Note: the PDK is modified. The flow below ran on ASAP7 with modified .lib files, in which the cells' delays, pin capacitances and power were randomly rescaled. The results are therefore not those of the original ASAP7. The other PDK files (.lef, .gds, wire RC) are unchanged.

===== config.mk =====
export PLATFORM = asap7
export DESIGN_NAME = snn_input_loader
export DESIGN_NICKNAME = d
export VERILOG_FILES = /design/src/rtl/snn_pkg.sv /design/src/rtl/snn_input_loader.sv
export SDC_FILE = /design/constraint.sdc
export NUM_CORES = 1
export LEC_CHECK = 0
export BUFFER_PORTS_ARGS = -buffer_cell BUFx2_ASAP7_75t_R
export CORE_MARGIN = 0.75
export CORE_UTILIZATION = 49
export CORNER = TC
export DETAILED_ROUTE_END_ITERATION = 16
export PLACE_DENSITY = 0.82
export SLEW_MARGIN = 20
export SYNTH_ARGS = -nofsm -noshare
export SYNTH_HDL_FRONTEND = slang
export SYNTH_SLANG_ARGS = --single-unit
export TC_NLDM_LIB_FILES = /design/modified/asap7sc7p5t_AO_RVT_TT_nldm_211120.lib /design/modified/asap7sc7p5t_INVBUF_RVT_TT_nldm_220122.lib /design/modified/asap7sc7p5t_OA_RVT_TT_nldm_211120.lib /design/modified/asap7sc7p5t_SIMPLE_RVT_TT_nldm_211120.lib /design/modified/asap7sc7p5t_SEQ_RVT_TT_nldm_220123.lib
export TNS_END_PERCENT = 30

===== constraint.sdc =====
# times in ps, capacitances in fF
create_clock -name clk -period 260 [get_ports clk]
set_input_delay 65 -clock clk [delete_from_list [all_inputs] [get_ports clk]]
set_output_delay 65 -clock clk [all_outputs]
set_load 5 [all_outputs]

===== src/rtl/snn_pkg.sv =====
// Shared constants and types for the SNN digit classifier.
package snn_pkg;

    // Pixels in one binary input image (28x28).
    localparam int NUM_PIXELS = 784;

    // Address width of the 784x1 input-unit RAM.
    localparam int ADDR_IN_W  = 10;

    // Bits carried by one UART byte.
    localparam int BYTE_W     = 8;

    // Input loader control states.
    typedef enum logic [2:0] {
        IDLE      = 3'd0,
        WAIT_BYTE = 3'd1,
        UNPACK    = 3'd2,
        START     = 3'd3,
        RUN       = 3'd4
    } loader_state_e;

endpackage


===== src/rtl/snn_input_loader.sv =====
// Input loader: takes the packed image byte-by-byte from the UART, writes it
// LSB-first into the 784x1 input RAM, kicks the core, then hands the RAM
// address port to the core until it reports done.
module snn_input_loader #(
    parameter int NUM_PIXELS = snn_pkg::NUM_PIXELS,  // must be a multiple of BYTE_W
    parameter int BYTE_W     = snn_pkg::BYTE_W
) (
    input  logic                          clk,
    input  logic                          rst_n,
    input  logic                          rx_rdy,
    input  logic [BYTE_W-1:0]             rx_data,
    output logic                          clr_rx_rdy,
    input  logic [snn_pkg::ADDR_IN_W-1:0] core_addr,
    input  logic                          core_done,
    output logic [snn_pkg::ADDR_IN_W-1:0] ram_addr,
    output logic                          ram_d,
    output logic                          ram_we,
    output logic                          start,
    output logic                          busy
);
    import snn_pkg::*;

    localparam int BIT_W = $clog2(BYTE_W);

    localparam logic [BIT_W-1:0]     LAST_BIT = BIT_W'(BYTE_W - 1);
    localparam logic [ADDR_IN_W-1:0] LAST_PIX = ADDR_IN_W'(NUM_PIXELS - 1);

    loader_state_e          state_q, state_d;
    logic [BYTE_W-1:0]      shift_q, shift_d;
    logic [BIT_W-1:0]       bit_cnt_q, bit_cnt_d;
    logic [ADDR_IN_W-1:0]   pix_cnt_q, pix_cnt_d;
    logic                   busy_q, busy_d;

    // State and datapath registers; reset discards any partial image.
    always_ff @(posedge clk or negedge rst_n) begin
        if (!rst_n) begin
            state_q   <= IDLE;
            shift_q   <= '0;
            bit_cnt_q <= '0;
            pix_cnt_q <= '0;
            busy_q    <= 1'b0;
        end else begin
            state_q   <= state_d;
            shift_q   <= shift_d;
            bit_cnt_q <= bit_cnt_d;
            pix_cnt_q <= pix_cnt_d;
            busy_q    <= busy_d;
        end
    end

    // Next-state logic and state-decoded outputs, including the RAM address mux.
    always_comb begin
        state_d    = state_q;
        shift_d    = shift_q;
        bit_cnt_d  = bit_cnt_q;
        pix_cnt_d  = pix_cnt_q;
        busy_d     = busy_q;
        clr_rx_rdy = 1'b0;
        ram_we     = 1'b0;
        ram_d      = 1'b0;
        start      = 1'b0;
        ram_addr   = pix_cnt_q;

        case (state_q)
            IDLE: begin
                // First byte of a new image also raises busy.
                if (rx_rdy) begin
                    shift_d    = rx_data;
                    clr_rx_rdy = 1'b1;
                    busy_d     = 1'b1;
                    state_d    = UNPACK;
                end
            end

            WAIT_BYTE: begin
                if (rx_rdy) begin
                    shift_d    = rx_data;
                    clr_rx_rdy = 1'b1;
                    state_d    = UNPACK;
                end
            end

            UNPACK: begin
                // One pixel per cycle, LSB of the byte first.
                ram_we    = 1'b1;
                ram_d     = shift_q[0];
                shift_d   = shift_q >> 1;
                bit_cnt_d = bit_cnt_q + 1'b1;
                pix_cnt_d = pix_cnt_q + 1'b1;
                if (bit_cnt_q == LAST_BIT) begin
                    // Image length is a whole number of bytes, so the last
                    // pixel always lines up with the last bit of a byte.
                    if (pix_cnt_q == LAST_PIX) begin
                        pix_cnt_d = '0;
                        state_d   = START;
                    end else begin
                        state_d   = WAIT_BYTE;
                    end
                end
            end

            START: begin
                start    = 1'b1;
                ram_addr = core_addr;
                state_d  = RUN;
            end

            RUN: begin
                // Core owns the RAM; UART bytes wait until we are back in IDLE.
                ram_addr = core_addr;
                if (core_done) begin
                    busy_d  = 1'b0;
                    state_d = IDLE;
                end
            end

            default: state_d = IDLE;
        endcase
    end

    assign busy = busy_q;

endmodule


===== asap7_excerpts/config.mk =====
# Excerpt of asap7/config.mk
# The design's config.mk overrides what is set with ?=.
export DONT_USE_CELLS          = *x1p*_ASAP7* *xp*_ASAP7*
export DONT_USE_CELLS          += SDF* ICG*
export IO_PLACER_H             ?= M4
export IO_PLACER_V             ?= M5
export MIN_ROUTING_LAYER       ?= M2
export MIN_CLK_ROUTING_LAYER   ?= M4
export MAX_ROUTING_LAYER       ?= M7

===== asap7_excerpts/tech.lef =====
# Excerpt of asap7/lef/asap7_tech_1x_201209.lef
LAYER M1
  TYPE ROUTING ;
  DIRECTION VERTICAL ;
  PITCH 0.036 ;
  WIDTH 0.018 ;
END M1
LAYER M2
  TYPE ROUTING ;
  DIRECTION HORIZONTAL ;
  WIDTH 0.018 ;
  PITCH 0.045 0.036 ;
END M2
LAYER M3
  TYPE ROUTING ;
  DIRECTION VERTICAL ;
  PITCH 0.036 ;
  WIDTH 0.018 ;
END M3
LAYER M4
  TYPE ROUTING ;
  DIRECTION HORIZONTAL ;
  PITCH 0.048 ;
  WIDTH 0.024 ;
END M4
LAYER M5
  TYPE ROUTING ;
  DIRECTION VERTICAL ;
  PITCH 0.048 ;
  WIDTH 0.024 ;
END M5
LAYER M6
  TYPE ROUTING ;
  DIRECTION HORIZONTAL ;
  PITCH 0.064 ;
  WIDTH 0.032 ;
END M6
LAYER M7
  TYPE ROUTING ;
  DIRECTION VERTICAL ;
  PITCH 0.064 ;
  WIDTH 0.032 ;
  TYPE ROUTING ;
  DIRECTION VERTICAL ;
END M7
# Excerpt of asap7/lef/asap7sc7p5t_28_R_1x_220121a.lef
SITE asap7sc7p5t
  CLASS CORE ;
  SIZE 0.054 BY 0.270 ;
END asap7sc7p5t

===== asap7_excerpts/setRC.tcl =====
# Excerpt of asap7/setRC.tcl
# kohm/um and fF/um, for estimates until the routed wires are extracted.
set_layer_rc -layer M2 -resistance 4.62311E-02 -capacitance 1.84542E-01
set_layer_rc -layer M3 -resistance 3.63251E-02 -capacitance 1.53955E-01
set_layer_rc -layer M4 -resistance 2.03083E-02 -capacitance 1.89434E-01
set_layer_rc -layer M5 -resistance 1.93005E-02 -capacitance 1.71593E-01
set_layer_rc -layer M6 -resistance 1.18619E-02 -capacitance 1.76146E-01
set_layer_rc -layer M7 -resistance 1.25311E-02 -capacitance 1.47030E-01
set_wire_rc -signal -resistance 3.23151E-02 -capacitance 1.73323E-01
set_wire_rc -clock -resistance 5.13971E-02 -capacitance 1.44549E-01

===== asap7_excerpts/modified/cells.lib =====
/* Modified .lib (not the original ASAP7 values) */
/* Excerpt of the modified library that the flow read. Cells: for some kinds of gate, the type with
   the most total area after synthesis of run 1. It also covers part of the worst setup path after
   layout of run 1. Delay tables are given for some arcs of that path, cut to the rows and columns
   near its slews and loads. Where several tables fit an arc's edges, the slowest sets its delay;
   tables that set no delay on this path are left out. Further tables are examples, with their first
   few index points only. All files have the units and conditions of the first. Other cells,
   attributes and tables are omitted. */
/* /design/modified/asap7sc7p5t_AO_RVT_TT_nldm_211120.lib (modified) */
library (asap7sc7p5t_AO_RVT_TT_nldm_211120) {
  delay_model : table_lookup;
  capacitive_load_unit (1,ff);
  leakage_power_unit : "1pW";
  time_unit : "1ps";
  voltage_unit : "1V";
  nom_voltage : 0.7;
  lu_table_template (delay_template_7x7_x1) {
    variable_1 : input_net_transition;
    variable_2 : total_output_net_capacitance;
  }
  power_lut_template (power_template_7x7_x1) {
    variable_1 : input_transition_time;
    variable_2 : total_output_net_capacitance;
  }
  cell (AO21x1_ASAP7_75t_R) {
    area : 0.08748;
    leakage_power () {
      value : 173.506;
    }
    pin (Y) {
      direction : output;
      function : "(A1 * A2) + (B)";
      timing () {
        related_pin : "B";
        timing_sense : positive_unate;
        timing_type : combinational;
        when : "(!A1 * A2)";
        cell_rise (delay_template_7x7_x1) {
          index_1 ("5, 10, 20");
          index_2 ("0.72, 1.44, 2.88");
          values ( \
            "9.48847, 11.6169, 15.6453", \
            "10.7051, 12.8377, 16.8757", \
            "12.7533, 14.8923, 18.9386" \
          );
        }
      }
      internal_power () {
        related_pin : "B";
        when : "(!A1 * !A2)";
        rise_power (power_template_7x7_x1) {
          index_1 ("5, 10");
          index_2 ("0.72, 1.44, 2.88");
          values ( \
            "0.162726, 0.169253, 0.174596", \
            "0.156028, 0.162187, 0.167727" \
          );
        }
      }
    }
    pin (A1) {
      direction : input;
      capacitance : 0.489302;
    }
    pin (A2) {
      direction : input;
      capacitance : 0.501618;
    }
    pin (B) {
      direction : input;
      capacitance : 0.502249;
    }
  }
}
/* /design/modified/asap7sc7p5t_INVBUF_RVT_TT_nldm_220122.lib (modified) */
library (asap7sc7p5t_INVBUF_RVT_TT_nldm_211120) {
  lu_table_template (delay_template_7x7_x1) {
    variable_1 : input_net_transition;
    variable_2 : total_output_net_capacitance;
  }
  cell (BUFx2_ASAP7_75t_R) {
    area : 0.0729;
    leakage_power () {
      value : 215.553;
    }
    pin (Y) {
      direction : output;
      function : "A";
      timing () {
        related_pin : "A";
        timing_sense : positive_unate;
        timing_type : combinational;
        cell_rise (delay_template_7x7_x1) {
          index_1 ("5, 10, 20");
          index_2 ("1.44, 2.88, 5.76, 11.52");
          values ( \
            "9.25511, 11.0671, 14.3324, 20.5837", \
            "10.2266, 12.0006, 15.3257, 21.5397", \
            "11.9922, 13.7781, 17.029, 23.2415" \
          );
        }
      }
    }
    pin (A) {
      direction : input;
      capacitance : 0.464823;
    }
  }
  cell (BUFx3_ASAP7_75t_R) {
    area : 0.08748;
    pin (Y) {
      direction : output;
      function : "A";
      timing () {
        related_pin : "A";
        timing_sense : positive_unate;
        timing_type : combinational;
        cell_rise (delay_template_7x7_x1) {
          index_1 ("10, 20, 40");
          index_2 ("5.76, 11.52");
          values ( \
            "12.8098, 17.0676", \
            "14.5589, 18.771", \
            "17.4579, 21.7231" \
          );
        }
      }
    }
    pin (A) {
      direction : input;
      capacitance : 0.547743;
    }
  }
  cell (INVx1_ASAP7_75t_R) {
    area : 0.04374;
    leakage_power () {
      value : 96.1785;
    }
    pin (Y) {
      direction : output;
      function : "!A";
      timing () {
        related_pin : "A";
        timing_sense : negative_unate;
        timing_type : combinational;
        cell_rise (delay_template_7x7_x1) {
          index_1 ("5, 10, 20");
          index_2 ("0.72, 1.44");
          values ( \
            "6.49272, 9.25077", \
            "8.1774, 10.9189", \
            "10.8976, 14.3525" \
          );
        }
      }
    }
    pin (A) {
      direction : input;
      capacitance : 0.564134;
    }
  }
}
/* /design/modified/asap7sc7p5t_OA_RVT_TT_nldm_211120.lib (modified) */
library (asap7sc7p5t_OA_RVT_TT_nldm_211120) {
  lu_table_template (delay_template_7x7_x1) {
    variable_1 : input_net_transition;
    variable_2 : total_output_net_capacitance;
  }
  cell (OA21x2_ASAP7_75t_R) {
    area : 0.10206;
    leakage_power () {
      value : 250.729;
    }
    pin (Y) {
      direction : output;
      function : "(A1 * B) + (A2 * B)";
      timing () {
        related_pin : "A1";
        timing_sense : positive_unate;
        timing_type : combinational;
        cell_rise (delay_template_7x7_x1) {
          index_1 ("5, 10, 20");
          index_2 ("1.44, 2.88");
          values ( \
            "11.1485, 13.0977", \
            "11.9523, 13.9003", \
            "13.702, 15.6203" \
          );
        }
      }
    }
    pin (A1) {
      direction : input;
      capacitance : 0.571325;
    }
    pin (A2) {
      direction : input;
      capacitance : 0.602438;
    }
    pin (B) {
      direction : input;
      capacitance : 0.589834;
    }
  }
}
/* /design/modified/asap7sc7p5t_SIMPLE_RVT_TT_nldm_211120.lib (modified) */
library (asap7sc7p5t_SIMPLE_RVT_TT_nldm_211120) {
  lu_table_template (delay_template_7x7_x1) {
    variable_1 : input_net_transition;
    variable_2 : total_output_net_capacitance;
  }
  power_lut_template (power_template_7x7_x1) {
    variable_1 : input_transition_time;
    variable_2 : total_output_net_capacitance;
  }
  cell (AND2x2_ASAP7_75t_R) {
    area : 0.08748;
    pin (Y) {
      direction : output;
      function : "(A * B)";
      timing () {
        related_pin : "A";
        timing_sense : positive_unate;
        timing_type : combinational;
        cell_fall (delay_template_7x7_x1) {
          index_1 ("10, 20, 40, 80");
          index_2 ("1.44, 2.88");
          values ( \
            "19.118, 21.9593", \
            "22.3692, 25.1077", \
            "28.213, 31.0303", \
            "36.9684, 39.9936" \
          );
        }
      }
    }
    pin (A) {
      direction : input;
      capacitance : 0.579991;
    }
    pin (B) {
      direction : input;
      capacitance : 0.631586;
    }
  }
  cell (AND3x1_ASAP7_75t_R) {
    area : 0.08748;
    leakage_power () {
      value : 112.851;
    }
    pin (Y) {
      direction : output;
      function : "(A * B * C)";
      timing () {
        related_pin : "C";
        timing_sense : positive_unate;
        timing_type : combinational;
        cell_rise (delay_template_7x7_x1) {
          index_1 ("5, 10, 20, 40");
          index_2 ("0.72, 1.44");
          values ( \
            "20.5054, 23.8043", \
            "21.3703, 24.6635", \
            "22.9115, 26.1961", \
            "25.4652, 28.8304" \
          );
        }
      }
      internal_power () {
        related_pin : "C";
        rise_power (power_template_7x7_x1) {
          index_1 ("5, 10, 20");
          index_2 ("0.72, 1.44");
          values ( \
            "0.15384, 0.16055", \
            "0.148781, 0.155184", \
            "0.141323, 0.147132" \
          );
        }
      }
    }
    pin (A) {
      direction : input;
      capacitance : 0.707706;
    }
    pin (B) {
      direction : input;
      capacitance : 0.663618;
    }
    pin (C) {
      direction : input;
      capacitance : 0.662748;
    }
  }
  cell (NAND2x1_ASAP7_75t_R) {
    area : 0.08748;
    leakage_power () {
      value : 187.033;
    }
    pin (Y) {
      direction : output;
      function : "(!A) + (!B)";
      timing () {
        related_pin : "B";
        timing_sense : negative_unate;
        timing_type : combinational;
        cell_rise (delay_template_7x7_x1) {
          index_1 ("5, 10, 20");
          index_2 ("0.72, 1.44");
          values ( \
            "7.5771, 10.3343", \
            "9.1458, 11.8517", \
            "11.9776, 15.1019" \
          );
        }
      }
    }
    pin (A) {
      direction : input;
      capacitance : 1.02979;
    }
    pin (B) {
      direction : input;
      capacitance : 1.02994;
    }
  }
  cell (NOR2x1_ASAP7_75t_R) {
    area : 0.08748;
    leakage_power () {
      value : 145.251;
    }
    pin (Y) {
      direction : output;
      function : "(!A * !B)";
      timing () {
        related_pin : "A";
        timing_sense : negative_unate;
        timing_type : combinational;
        cell_rise (delay_template_7x7_x1) {
          index_1 ("5, 10, 20");
          index_2 ("0.72, 1.44");
          values ( \
            "5.7926, 7.54369", \
            "6.73104, 8.49596", \
            "8.22103, 10.1849" \
          );
        }
      }
    }
    pin (A) {
      direction : input;
      capacitance : 1.22166;
    }
    pin (B) {
      direction : input;
      capacitance : 1.24096;
    }
  }
  cell (OR3x1_ASAP7_75t_R) {
    area : 0.08748;
    leakage_power () {
      value : 131.386;
    }
    pin (Y) {
      direction : output;
      function : "(A) + (B) + (C)";
      timing () {
        related_pin : "A";
        timing_sense : positive_unate;
        timing_type : combinational;
        cell_rise (delay_template_7x7_x1) {
          index_1 ("5, 10, 20");
          index_2 ("0.72, 1.44, 2.88");
          values ( \
            "11.442, 14.0739, 19.0754", \
            "12.8831, 15.51, 20.5194", \
            "15.3556, 17.9889, 23.0038" \
          );
        }
      }
    }
    pin (A) {
      direction : input;
      capacitance : 0.627;
    }
    pin (B) {
      direction : input;
      capacitance : 0.586246;
    }
    pin (C) {
      direction : input;
      capacitance : 0.586549;
    }
  }
  cell (TIEHIx1_ASAP7_75t_R) {
    area : 0.04374;
    leakage_power () {
      value : 0.859296;
    }
    pin (H) {
      direction : output;
      function : "1";
    }
  }
  cell (XNOR2x2_ASAP7_75t_R) {
    area : 0.16038;
    leakage_power () {
      value : 300.402;
    }
    pin (Y) {
      direction : output;
      function : "(A * B) + (!A * !B)";
      timing () {
        related_pin : "A";
        timing_sense : positive_unate;
        timing_type : combinational;
        when : "B";
        cell_rise (delay_template_7x7_x1) {
          index_1 ("5, 10");
          index_2 ("1.44, 2.88");
          values ( \
            "12.2893, 14.3633", \
            "12.9372, 15.0109" \
          );
        }
      }
    }
    pin (A) {
      direction : input;
      capacitance : 0.84621;
    }
    pin (B) {
      direction : input;
      capacitance : 0.818103;
    }
  }
}
/* /design/modified/asap7sc7p5t_SEQ_RVT_TT_nldm_220123.lib (modified) */
library (asap7sc7p5t_SEQ_RVT_TT_nldm_220123) {
  lu_table_template (delay_template_7x7) {
    variable_1 : input_net_transition;
    variable_2 : total_output_net_capacitance;
  }
  power_lut_template (passive_power_template_7x1) {
    variable_1 : input_transition_time;
  }
  cell (DFFASRHQNx1_ASAP7_75t_R) {
    area : 0.37908;
    leakage_power () {
      value : 277.013;
    }
    pin (QN) {
      direction : output;
      function : "IQN";
      timing () {
        related_pin : "CLK";
        timing_sense : non_unate;
        timing_type : rising_edge;
        cell_fall (delay_template_7x7) {
          index_1 ("20, 40");
          index_2 ("1.44, 2.88, 5.76");
          values ( \
            "55.6309, 63.6295, 75.4492", \
            "60.6161, 68.617, 80.4403" \
          );
        }
      }
    }
    pin (CLK) {
      direction : input;
      capacitance : 0.421238;
      internal_power () {
        when : "(!D * !RESETN * !SETN * !QN)";
        rise_power (passive_power_template_7x1) {
          index_1 ("5, 10");
          values ( \
            "0.437903, 0.433137" \
          );
        }
      }
    }
    pin (D) {
      direction : input;
      capacitance : 0.511128;
    }
    pin (RESETN) {
      direction : input;
      capacitance : 0.673209;
    }
    pin (SETN) {
      direction : input;
      capacitance : 0.9823;
    }
    ff (IQN,IQNN) {
      clear : "!SETN";
      clocked_on : "CLK";
      next_state : "!D";
      preset : "!RESETN";
    }
  }
}

Results with the modified .lib:
## Word level (Yosys, flattened, before mapping)

Index checks and enable logic that the tools add are counted.

| cells by class | value |
|---|---|
| mux-type cells | 18 |
| reduce and logical (&&, ||, !) cells | 8 |
| add/sub/neg operators | 2 |
| equality and inequality tests | 10 |

Operators with widths:

| cell | number |
|---|---|
| $mux 10 | 3 |
| $pmux 8 s2 | 1 |
| $pmux 3 s4 | 1 |
| $add 10x1->10 const B | 1 |
| $eq 10x10->1 const B | 1 |
| $mux 3 | 3 |
| $mux 8 | 1 |
| $mux 1 | 7 |
| $eq 3x2->1 const B | 2 |
| $eq 3x3->1 const B | 2 |
| $ne 2x2->1 const B | 3 |
| $reduce_and 3->1 | 2 |
| $reduce_bool 2->1 | 2 |
| $reduce_or 2->1 | 2 |
| $add 3x1->3 const B | 1 |
| $eq 3x1->1 const B | 1 |
| $logic_not 3->1 | 1 |
| $mux 2 | 1 |
| $ne 2x1->1 const B | 1 |
| $pmux 1 s2 | 1 |
| $reduce_and 2->1 | 1 |

| storage, ports and cells | value |
|---|---|
| word-level logic and storage cells | 43 |
| bits of input ports | 22 |
| output and inout bits | 15 |
| register bits | 25 |

## Depth between registers and ports, before layout

Gate-level depths: netlist of run 1.

| logic depth | value |
|---|---|
| depth in word-level cells | 4 |
| depth in mapped cells | 7 |
| depth with buffers taken out | 5 |

## Worst setup path after synthesis of run 1

OpenSTA, ideal clock, no wires.

| path | value |
|---|---|
| path kind | reg-to-output |
| from | register state_q[1] |
| to | output ram_addr[0] (netlist name) |
| setup slack | 22.2 ps |
| buffers on the path | 1 |
| arrival | 172.8 ps |
| stages on the path, launching flop included | 5 |
| cells stage by stage | DFFASRHQNx1 > BUFx2 > OR3x1 > NAND2x1 > AO21x1 |

| on the way | value |
|---|---|
| longest elaborated chain between the ends | 3 |

RTL lines:

| element | line | source |
|---|---|---|
| start: declaration | snn_input_loader.sv:28 | `loader_state_e state_q, state_d;` |
| start signal: assignment | snn_input_loader.sv:43 | `state_q <= state_d;` |
| $eq 3x3->1 or $eq 3x2->1 (tied branches) | snn_input_loader.sv:64 | `case (state_q)` |
| $reduce_or 2->1 (no line) (*) | n/a |  |
| $mux 10 (*) | snn_input_loader.sv:64 |  |
| end: declaration | snn_input_loader.sv:15 | `output logic [snn_pkg::ADDR_IN_W-1:0] ram_addr,` |

Mark *: on every way between the ends. The rest lies on a longest branch, timed or not.

## Final worst setup path of run 1

| path | value |
|---|---|
| from | register state_q[1] |
| to | output ram_addr[6] (netlist name) |

Same word-level chain as after synthesis.

## The excerpt's cells in the synthesized netlist of run 1

Instances and area:

| library cell | number | total area (um^2) |
|---|---|---|
| DFFASRHQNx1 | 25 | 9.477 |
| AO21x1 | 19 | 1.662 |
| AND3x1 | 14 | 1.225 |
| NAND2x1 | 13 | 1.137 |
| XNOR2x2 | 7 | 1.123 |
| OA21x2 | 9 | 0.919 |
| OR3x1 | 10 | 0.875 |
| INVx1 | 18 | 0.787 |
| AND2x2 | 6 | 0.525 |
| NOR2x1 | 6 | 0.525 |
| BUFx2 | 5 | 0.364 |
| BUFx3 | 1 | 0.087 |
| TIEHIx1 | 1 | 0.044 |
| other types (14) | 26 | 3.149 |
| total | 160 | 21.899 |

## Slew, load and delay along the final worst setup path of run 1

With extracted wires. A load is pins plus wire; the timer also models wire resistance, so a delay can differ from the table's value at that load.

| start of the path | value |
|---|---|
| path kind | reg-to-output |
| launch clock arrival | 25.1 ps |

Arcs:

| library cell | arc | edges | input wire delay (ps) | input transition (ps) | output load (fF) | arc delay (ps) | output arrival (ps) |
|---|---|---|---|---|---|---|---|
| DFFASRHQNx1 | CLK->QN | rise->fall | 0.0 | 20.8 | 2.38 | 61.0 | 86.0 |
| AND2x2 | A->Y | fall->fall | 0.2 | 31.0 | 2.67 | 27.9 | 114.1 |
| NAND2x1 | B->Y | fall->rise | 0.2 | 12.8 | 0.61 | 9.5 | 123.8 |
| BUFx3 | A->Y | rise->rise | 0.0 | 11.1 | 9.62 | 15.5 | 139.3 |
| AND3x1 | C->Y | rise->rise | 0.7 | 18.5 | 0.91 | 23.5 | 163.6 |
| AO21x1 | B->Y | rise->rise | 0.1 | 12.7 | 0.57 | 10.8 | 174.5 |
| BUFx2 | A->Y | rise->rise | 0.0 | 7.0 | 5.26 | 13.8 | 188.4 |

| at the end point | value |
|---|---|
| arrival | 188.9 ps |
| data required time | 195.0 ps |
| setup slack | 6.1 ps |

Results with the modified .lib:
==> impl_metrics.json, run 1 <==
{
  "synth_cell_type_count": 27,
  "relSlewSlack": 0.8191,
  "rsz0062_at_grt": "no",
  "ant_nets": 0,
  "wl_m4_um": 28,
  "hold_viol": 0,
  "yosys.area.top_type": "DFFASRHQNx1",
  "worstPathCellList": "AND2x2 > NAND2x1 > BUFx3 > AND3x1 > AO21x1 > BUFx2",
  "slew_viol_final": 0,
  "grt-ovfl-total": 0,
  "synth_top_area_frac": 0.4328,
  "r2r-end": "pix_cnt_q[4]",
  "place_ws_ps": 24.35,
  "yosysWarnings": 1,
  "r2r_start": "pix_cnt_q[0]",
  "fin_crit_sh": 0.9766,
  "clockBufferDepth": 2,
  "avgSynthCellArea_um2": 0.1369,
  "min_path_type": "input port to asynchronous set/reset pin",
  "skew_ps": 2.518,
  "nets": 248,
  "cts_made_buffers": 3,
  "place.detailed.hpwl_um": 312.5,
  "cp-start-kind": "flop",
  "wl_m2_um": 146,
  "required_ps": 195,
  "start_util": 0.5088,
  "root_buffer": "BUFx2",
  "syn_to_final_growth_pct": 25.50,
  "mostFrequentLayoutCells": "BUFx2, DFFASRHQNx1, TIEHIx1",
  "cts_tree": "built",
  "crit_path_max_incr_delay_ps": 61,
  "wl_per_cell_um": 1.476,
  "first_global_vias": 1555,
  "dieArea_um2": 66.99,
  "critPathCaptureType": "output port",
  "diodes": 0,
  "io_pins": 37,
  "port_buffers": 36,
  "clkTransAtPathRegs_ps": 21,
  "status": "completed",
  "p_per_area_nw_per_um2": 35780,
  "synthesis.area_um2": 21.90,
  "dr_wl_m3_um": 199,
  "drtPass1Iterations": 3,
  "via_per_inst": 6.103,
  "regToRegSetupSlack_ps": 52,
  "grt_pass1_wl_um": 666,
  "placed_cell_area_um2": 26.96,
  "fin_ws_ps": 6.073,
  "clkLatencyLatePin_ps": 25,
  "drt_iter0_markers": 37,
  "ys_seq_area_frac": 0.4328,
  "cp_max_fo": 11,
  "arrival_ps": 189,
  "cts.sinks": 25,
  "grt_max_degree": 26,
  "fp-row-count": 24,
  "critPathBufInv": 2,
  "final_area_um2": 27.48,
  "crit_slowest_cell": "DFFASRHQNx1",
  "cts_hold_buf": 0,
  "dr_total_vias": 1666,
  "ir_drop_mv": 6.200,
  "setup_viol": 0,
  "synthCells": 160,
  "r2r_cells": 4,
  "drc": 0,
  "crit_family": "flip-flops",
  "crit_type": "flop to output port",
  "leakage_uw": 0.02614,
  "dieHeight_um": 8.185,
  "wirelength_um": 403,
  "synth.ff_latch_count": 25,
  "die_w_um": 8.185,
  "drive_gt1_frac": 0.3467,
  "finalSetupTns_ps": 0,
  "fin_crit_ps": 253.9,
  "worst_pin_slew_ps": 57.90,
  "gp_congestion": 0.5016,
  "total_power_uw": 983.3,
  "core_area_um2": 43.04,
  "post-route-util": 0.6386,
  "htree_levels": 1,
  "maxCapViolations": 0,
  "synthTopCellsByArea": "DFFASRHQNx1, AO21x1, AND3x1, NAND2x1, XNOR2x2",
  "grt_usage": 0.07682,
  "layout_commonest_cell": "BUFx2",
  "fmax_mhz": 3938
}
## per-layer routing
metal	vias up	part of all wire	GRT usage
M7	-	0	0
M2	882	0.36	0.1688
M3	96	0.49	0.1574
M5	0	0.072	0.03821
M4	37	0.069	0.01107
M6	0	0	0
M1	651	-	-
## repair_timing
| item | 4_1_cts | 5_1_grt |
|---|---|---|
| setup buffers | 1 | 1 |
| gates resized for setup | 1 | 0 |
| setup endpoints to repair | 10 | 10 |
## synth_stat cells (all sizes together)
master and n:
DFFASRHQN 25, INV 20, AO21 19, AND3 15, NAND2 13, OR3 10
OA21 9, XNOR2 7, AND2 6, BUF 6, NOR2 6, OR4 6
AND4 3, AOI21 3, OAI21 2, OR5 2, AO31 1, AOI22 1
NAND3 1, OA211 1, OA221 1, OA31 1, OR2 1, TIEHI 1
## power breakdown
group	leakage (µW)	total [µW]	switching [µW]	internal, µW
Combinational	0.0216	585	248	337
Sequential	0.00411	340	46.0	294
Clock	0.000431	58.3	30.3	28.0
Total	0.0261	983	324	659
## state kept, by name, summed over array words and instances (netlist names)
register   cells
pix_cnt_q     10
shift_q        8
bit_cnt_q      3
state_q        3
busy           1
## stage by stage
stage | std cells | hold slack [ps]
CTS | 272 | 35.25
global route | 273 | 34.19
finish | 273 | 33.73
detailed placement | 267 | 47.50
floorplan | 184 | 46.05
global placement | 267 | 47.35
## worst max path at each step
stage	from	endpoint	slack, ps	depth (start not counted)
detailed placement	state_q[0]	ram_addr[6]	24	6
finish	state_q[1]	ram_addr[6]	6	6
global route	state_q[1]	ram_addr[9]	0.2	6
floorplan	state_q[1]	ram_addr[0]	22	4
CTS	state_q[0]	ram_addr[6]	2	6
global placement	state_q[0]	ram_addr[5]	28	6
## area by class of cell
type	count	area (µm²)
repair buffers	43	3.237
multi-input cells	108	11.08
clock buffers	4	0.2916
inverters	20	0.9040
well taps	48	1.400
fillers	239	15.56
tie cells	25	1.094
flip-flops and latches	25	9.477
## cell families after synthesis
logic type,count (synthesis),share of synthesized area
AOI/OAI and AO/OA,38,0.1877
and+or+nand+nor,63,0.2643
buffers and inverters,26,0.06192
other,1,0.001997
DFF,25,0.4328
xor gates and xnor gates,7,0.05126
Note: power is estimated with default switching activity, not from simulation.
==> run 2, diff against run 1 <==
--- a/config.mk
+++ b/config.mk
@@ -9,6 +9,7 @@
 export CORE_MARGIN = 0.75
 export CORE_UTILIZATION = 49
 export CORNER = TC
+export CTS_BUF_LIST = BUFx16f_ASAP7_75t_R
 export DETAILED_ROUTE_END_ITERATION = 16
 export PLACE_DENSITY = 0.82
 export SLEW_MARGIN = 20
Results with the modified .lib:
==> run 2 against run 1 <==
Register-to-register slack about the same. Non-clock buffer count decreased by 2. Design area increased by 2.0%. Combinational power is 2% lower. Final cell count is 0.73% lower. Routed wire length fell by 3.2%. Flip-flop and latch count did not move. First-iteration DRC count up 27%. Power is 12% higher. Worst hold slack improved by 12 ps. Largest cell class unchanged.
==> impl_metrics.json, run 2 (same netlist as run 1, synthesis figures left out) <==
{
  "critPathBufInv": 3,
  "drtPass1Iterations": 3,
  "cts_tree": "built",
  "setup_viol": 0,
  "dieHeight_um": 8.185,
  "rsz0062_at_grt": "no",
  "crit_path_max_incr_delay_ps": 52,
  "leakage_uw": 0.02761,
  "layout_commonest_cell": "BUFx2",
  "cp-start-kind": "flop",
  "required_ps": 195,
  "r2r_start": "pix_cnt_q[0]",
  "regMostFlops": "pix_cnt_q",
  "cts_made_buffers": 3,
  "critPathCaptureType": "output port",
  "ir_drop_mv": 8.538,
  "core_area_um2": 43.04,
  "grt_pass1_wl_um": 648,
  "worstPathCellList": "INVx2 > OR3x1 > BUFx3 > AND3x1 > AO21x1 > BUFx2",
  "grt_max_degree": 26,
  "diodes": 0,
  "hold_viol": 0,
  "ant_nets": 0,
  "worst_pin_slew_ps": 58.22,
  "root_buffer": "BUFx16f",
  "arrival_ps": 188,
  "crit_slowest_cell": "DFFASRHQNx1",
  "drive_gt1_frac": 0.3363,
  "fin_crit_sh": 0.9735,
  "r2r_cells": 4,
  "die_w_um": 8.185,
  "first_global_vias": 1516,
  "highest_layer": "M5",
  "mostFrequentLayoutCells": "BUFx2, DFFASRHQNx1, TIEHIx1",
  "via_per_inst": 6.030,
  "min_path_type": "input port to asynchronous set/reset pin",
  "htree_levels": 1,
  "ctsResizeCount": 0,
  "p_per_area_nw_per_um2": 39200,
  "grt_usage": 0.07364,
  "syn_to_final_growth_pct": 27.96,
  "regToRegSetupSlack_ps": 52,
  "wirelength_um": 390,
  "clockBufferDepth": 2,
  "dr_wl_m3_um": 194,
  "cp_max_fo": 12,
  "dr_total_vias": 1634,
  "maxCapViolations": 0,
  "io_pins": 37,
  "fin_ws_ps": 6.880,
  "place_ws_ps": 24.35,
  "drt_iter0_markers": 47,
  "fmax_mhz": 3951,
  "largest_reg_flops": 10,
  "wl_m2_um": 140,
  "wl_per_cell_um": 1.439,
  "finalSetupTns_ps": 0,
  "cts_hold_buf": 0,
  "drc": 0,
  "wl_m4_um": 28,
  "gp_congestion": 0.5016,
  "nets": 246,
  "relSlewSlack": 0.8181,
  "dieArea_um2": 66.99,
  "status": "completed",
  "clkTransAtPathRegs_ps": 6,
  "port_buffers": 36,
  "cts.sinks": 25,
  "r2r-end": "pix_cnt_q[8]",
  "grt-ovfl-total": 0,
  "fin_crit_ps": 253.1,
  "slew_viol_final": 0,
  "crit_type": "flop to output port",
  "postCtsSetupRepairBufs": 0,
  "place.detailed.hpwl_um": 312.5,
  "fp-row-count": 24,
  "reg_top3": "pix_cnt_q x10, shift_q x8",
  "crit_family": "flip-flops",
  "skew_ps": 1.162,
  "start_util": 0.5088,
  "fillCellCount": 225,
  "clkLatencyLatePin_ps": 19
}
## run 2: cell types whose count changed in the layout (fill, tap and decap cells not counted), sizes merged
cell  change
BUF       -3
INV       +1
## run 2: metrics by stage
stage / hold slack (ps) / cells / total power (µW) / util / cell area (µm²)
after global routing: 47.00 / 271 / 1126 / 0.6511 / 28.02
after detailed placement: 47.50 / 267 / 919.0 / 0.6264 / 26.96
after CTS: 47.44 / 271 / 1098 / 0.6497 / 27.96
after global placement: 47.35 / 267 / 914.9 / 0.6264 / 26.96
after floorplan: 46.05 / 184 / 818.1 / - / 22.95
final: 45.83 / 271 / 1099 / 0.6511 / 28.02
## run 2: power breakdown
part	switching [µW]	total, µW	internal, µW
logic	245	576	331
clock network	36.2	179	142
registers	46.5	344	298
total	328	1100	771
## run 2: worst max-delay path by stage
stage                    start          end  slack [ps]  cells past startpoint
floorplan           state_q[1]  ram_addr[0]          22                      4
global placement    state_q[0]  ram_addr[5]          28                      6
detailed placement  state_q[0]  ram_addr[6]          24                      6
CTS                 state_q[0]  ram_addr[6]           3                      6
global route        state_q[2]  ram_addr[6]           1                      6
finish              state_q[2]  ram_addr[6]           7                      6
## run 2: layer usage
layer | vias up | GRT usage
M1 | 647 | -
M2 | 847 | 0.1654
M3 | 104 | 0.1497
M4 | 36 | 0.01230
M5 | 0 | 0.03238
M6 | 0 | 0
M7 | - | 0
## run 2: worst reg2reg max path: stages, from the launching register on
cell,delay (ps)
DFFASRHQNx1,63
OR3x1,34
OR5x1,51
OR3x1,33
OA211x2,21
## run 2: layout make-up
class                   instances  area [µm²]  share of cell area
multi-input cells             108       11.08              0.3954
flip-flops and latches         25       9.477              0.3382
clock inverters                 1     0.04374            0.001561
tie cells                      25       1.094             0.03902
clock buffers                   3      0.9623             0.03434
repair buffers                 41       3.062              0.1093
well taps                      48       1.400             0.04995
inverters                      20      0.9040             0.03226
==> run 3, diff against run 2 <==
--- a/config.mk
+++ b/config.mk
@@ -11,7 +11,7 @@
 export CORNER = TC
 export CTS_BUF_LIST = BUFx16f_ASAP7_75t_R
 export DETAILED_ROUTE_END_ITERATION = 16
-export PLACE_DENSITY = 0.82
+export PLACE_DENSITY = 0.85
 export SLEW_MARGIN = 20
 export SYNTH_ARGS = -nofsm -noshare
 export SYNTH_HDL_FRONTEND = slang
==> constraint.sdc (replaced) <==
# times in ps, capacitances in fF
create_clock -name clk -period 225 [get_ports clk]
set_input_delay 56.25 -clock clk [delete_from_list [all_inputs] [get_ports clk]]
set_output_delay 56.25 -clock clk [all_outputs]
set_load 5 [all_outputs]
Results with the modified .lib:
==> run 3 against run 2 <==
Sequential power is 15% higher. Setup slack got worse by 9.2 ps. Critical endpoint is now ram_addr[0]. Largest power group unchanged. Sequential share of layout area is 1.4 points lower. Clock skew decreased by 0.37 ps. Power grew 24%. Routed wire length up 5.6%. Flip-flop and latch count is the same. Clock power is 16% higher. Critical path depth unchanged. The run now ends with setup timing unresolved. Combinational power is 31% higher. Global-route usage increased by 0.54 points.
==> impl_metrics.json, run 3 (same netlist as run 1, synthesis figures left out) <==
{
  "status": "complete, but fails checks",
  "violations": "setup timing",
  "dr_total_vias": 1680,
  "cts_tree": "built",
  "required_ps": 169,
  "wirelength_um": 412,
  "fmax_mhz": 4399,
  "first_global_vias": 1623,
  "drt_iter0_markers": 20,
  "fillCellCount": 241,
  "cts.sinks": 25,
  "min_path_type": "input port to asynchronous set/reset pin",
  "slew_viol_final": 0,
  "layout_commonest_cell": "BUFx2",
  "ir_drop_mv": 9.924,
  "grt_max_degree": 26,
  "layout.area.seq_um2": 9.477,
  "fin_ws_ps": -2.330,
  "core_area_um2": 43.04,
  "mostFrequentLayoutCells": "BUFx2, DFFASRHQNx1, TIEHIx1",
  "critPathCaptureType": "output port",
  "diodes": 0,
  "crit_slowest_cell": "DFFASRHQNx1",
  "arrival_ps": 171,
  "setup_viol": 10,
  "skew_ps": 0.7966,
  "via_per_inst": 6.022,
  "regMostFlops": "pix_cnt_q",
  "start_util": 0.5088,
  "wl_per_cell_um": 1.477,
  "gp_congestion": 0.5134,
  "root_buffer": "BUFx16f",
  "htree_levels": 1,
  "worstPathCellList": "AND2x2 > NAND2x1 > BUFx6f > AND3x1 > AO21x1 > BUFx3",
  "rsz0062_at_grt": "yes",
  "grt_usage": 0.07902,
  "clockBufferDepth": 2,
  "multi_input_area_um2": 11.26,
  "grt_pass1_wl_um": 683,
  "io_pins": 37,
  "drc": 0,
  "fin_crit_ps": 227.3,
  "relSlewSlack": 0.8238,
  "cts_hold_buf": 0,
  "cts_made_buffers": 3,
  "grt-ovfl-total": 0,
  "fp-row-count": 24,
  "drtPass1Iterations": 2,
  "leakage_uw": 0.03174,
  "dieArea_um2": 66.99,
  "hold_viol": 0,
  "hold_ws_ps": 37.15,
  "worst_pin_slew_ps": 56.39,
  "cp-start-kind": "flop",
  "fin_crit_sh": 1.010,
  "p_per_area_nw_per_um2": 46390,
  "clkTransAtPathRegs_ps": 6,
  "clkLatencyLatePin_ps": 19,
  "reg_top3": "pix_cnt_q x10, shift_q x8",
  "largest_reg_flops": 10,
  "cp_max_fo": 12,
  "crit_path_max_incr_delay_ps": 56,
  "syn_to_final_growth_pct": 33.56,
  "drive_gt1_frac": 0.3680,
  "nets": 254,
  "dieHeight_um": 8.185,
  "port_buffers": 36,
  "ant_nets": 0,
  "place.detailed.hpwl_um": 313.1,
  "finalSetupTns_ps": -16.69,
  "total_power_uw": 1357,
  "crit_type": "flop to output port",
  "maxCapViolations": 0,
  "die_w_um": 8.185
}
run 3: changes by cell type in the layout (fill, tap and decap cells not counted):
cell,change
BUFx3,+12
AO21x1,-2
AO21x2,+2
BUFx2,-10
NAND2x2,+1
BUFx6f,+5
run 3: through the flow:
step,instance area (µm²),std cells,utilization,setup slack [ps]
global placement,27.48,272,0.6386,13.36
floorplan,23.05,184,-,-1.049
CTS,29.25,279,0.6795,-4.868
finish,29.25,279,0.6795,-2.330
global route,29.25,279,0.6795,-7.010
detailed placement,27.48,272,0.6386,10.77
run 3: layout make-up:
cell class                 count  area share
tap                           48     0.04786
multi-input combinational    109      0.3848
inverter                      20     0.03091
sequential                    25      0.3240
timing repair buffer          48      0.1406
clock buffer                   3     0.03290
clock inverter                 1    0.001496
tie                           25     0.03739
run 3: report_power, final:
group / internal, µW / switching (µW) / leakage, µW
combinational: 460 / 296 / 0.0252
clock: 164 / 42.8 / 0.00247
sequential: 344 / 50.2 / 0.00411
run 3: layer usage:
layer / vias to the layer above / GRT usage / wire length (µm)
M7: - / 0 / 0
M1: 664 / - / -
M2: 875 / 0.1689 / 141
M3: 103 / 0.1642 / 208
M4: 38 / 0.01353 / 34
M5: 0 / 0.03951 / 29
M6: 0 / 0 / 0
run 3: path summary, 6_finish.rpt:
path	start	to	slack, ps	cells after the start
hold / removal	rst_n	shift_q[0]	37	1
min in group clk	bit_cnt_q[2]	bit_cnt_q[2]	47	1
max in group asynchronous	rst_n	pix_cnt_q[8]	172	1
setup reg to reg	pix_cnt_q[1]	pix_cnt_q[8]	22	4
hold reg to reg	bit_cnt_q[2]	bit_cnt_q[2]	47	1
setup / recovery	state_q[0]	ram_addr[0]	-2	6
run 3: worst max-delay path, delay by kind of cell (launching register included):
| kind | cells | cell delay (ps) |
|---|---|---|
| AO/OA/AOI/OAI | 1 | 11 |
| buffers and inverters | 2 | 24 |
| flip-flops | 1 | 56 |
| AND/OR/NAND/NOR | 3 | 58 |
run 3: timing repair:
item                                    CTS  global route
cloned                                    1             0
endpoints found under the setup margin   10            10
setup buffers                             2             0
pin swaps                                 4             2
resized for setup                        20             0
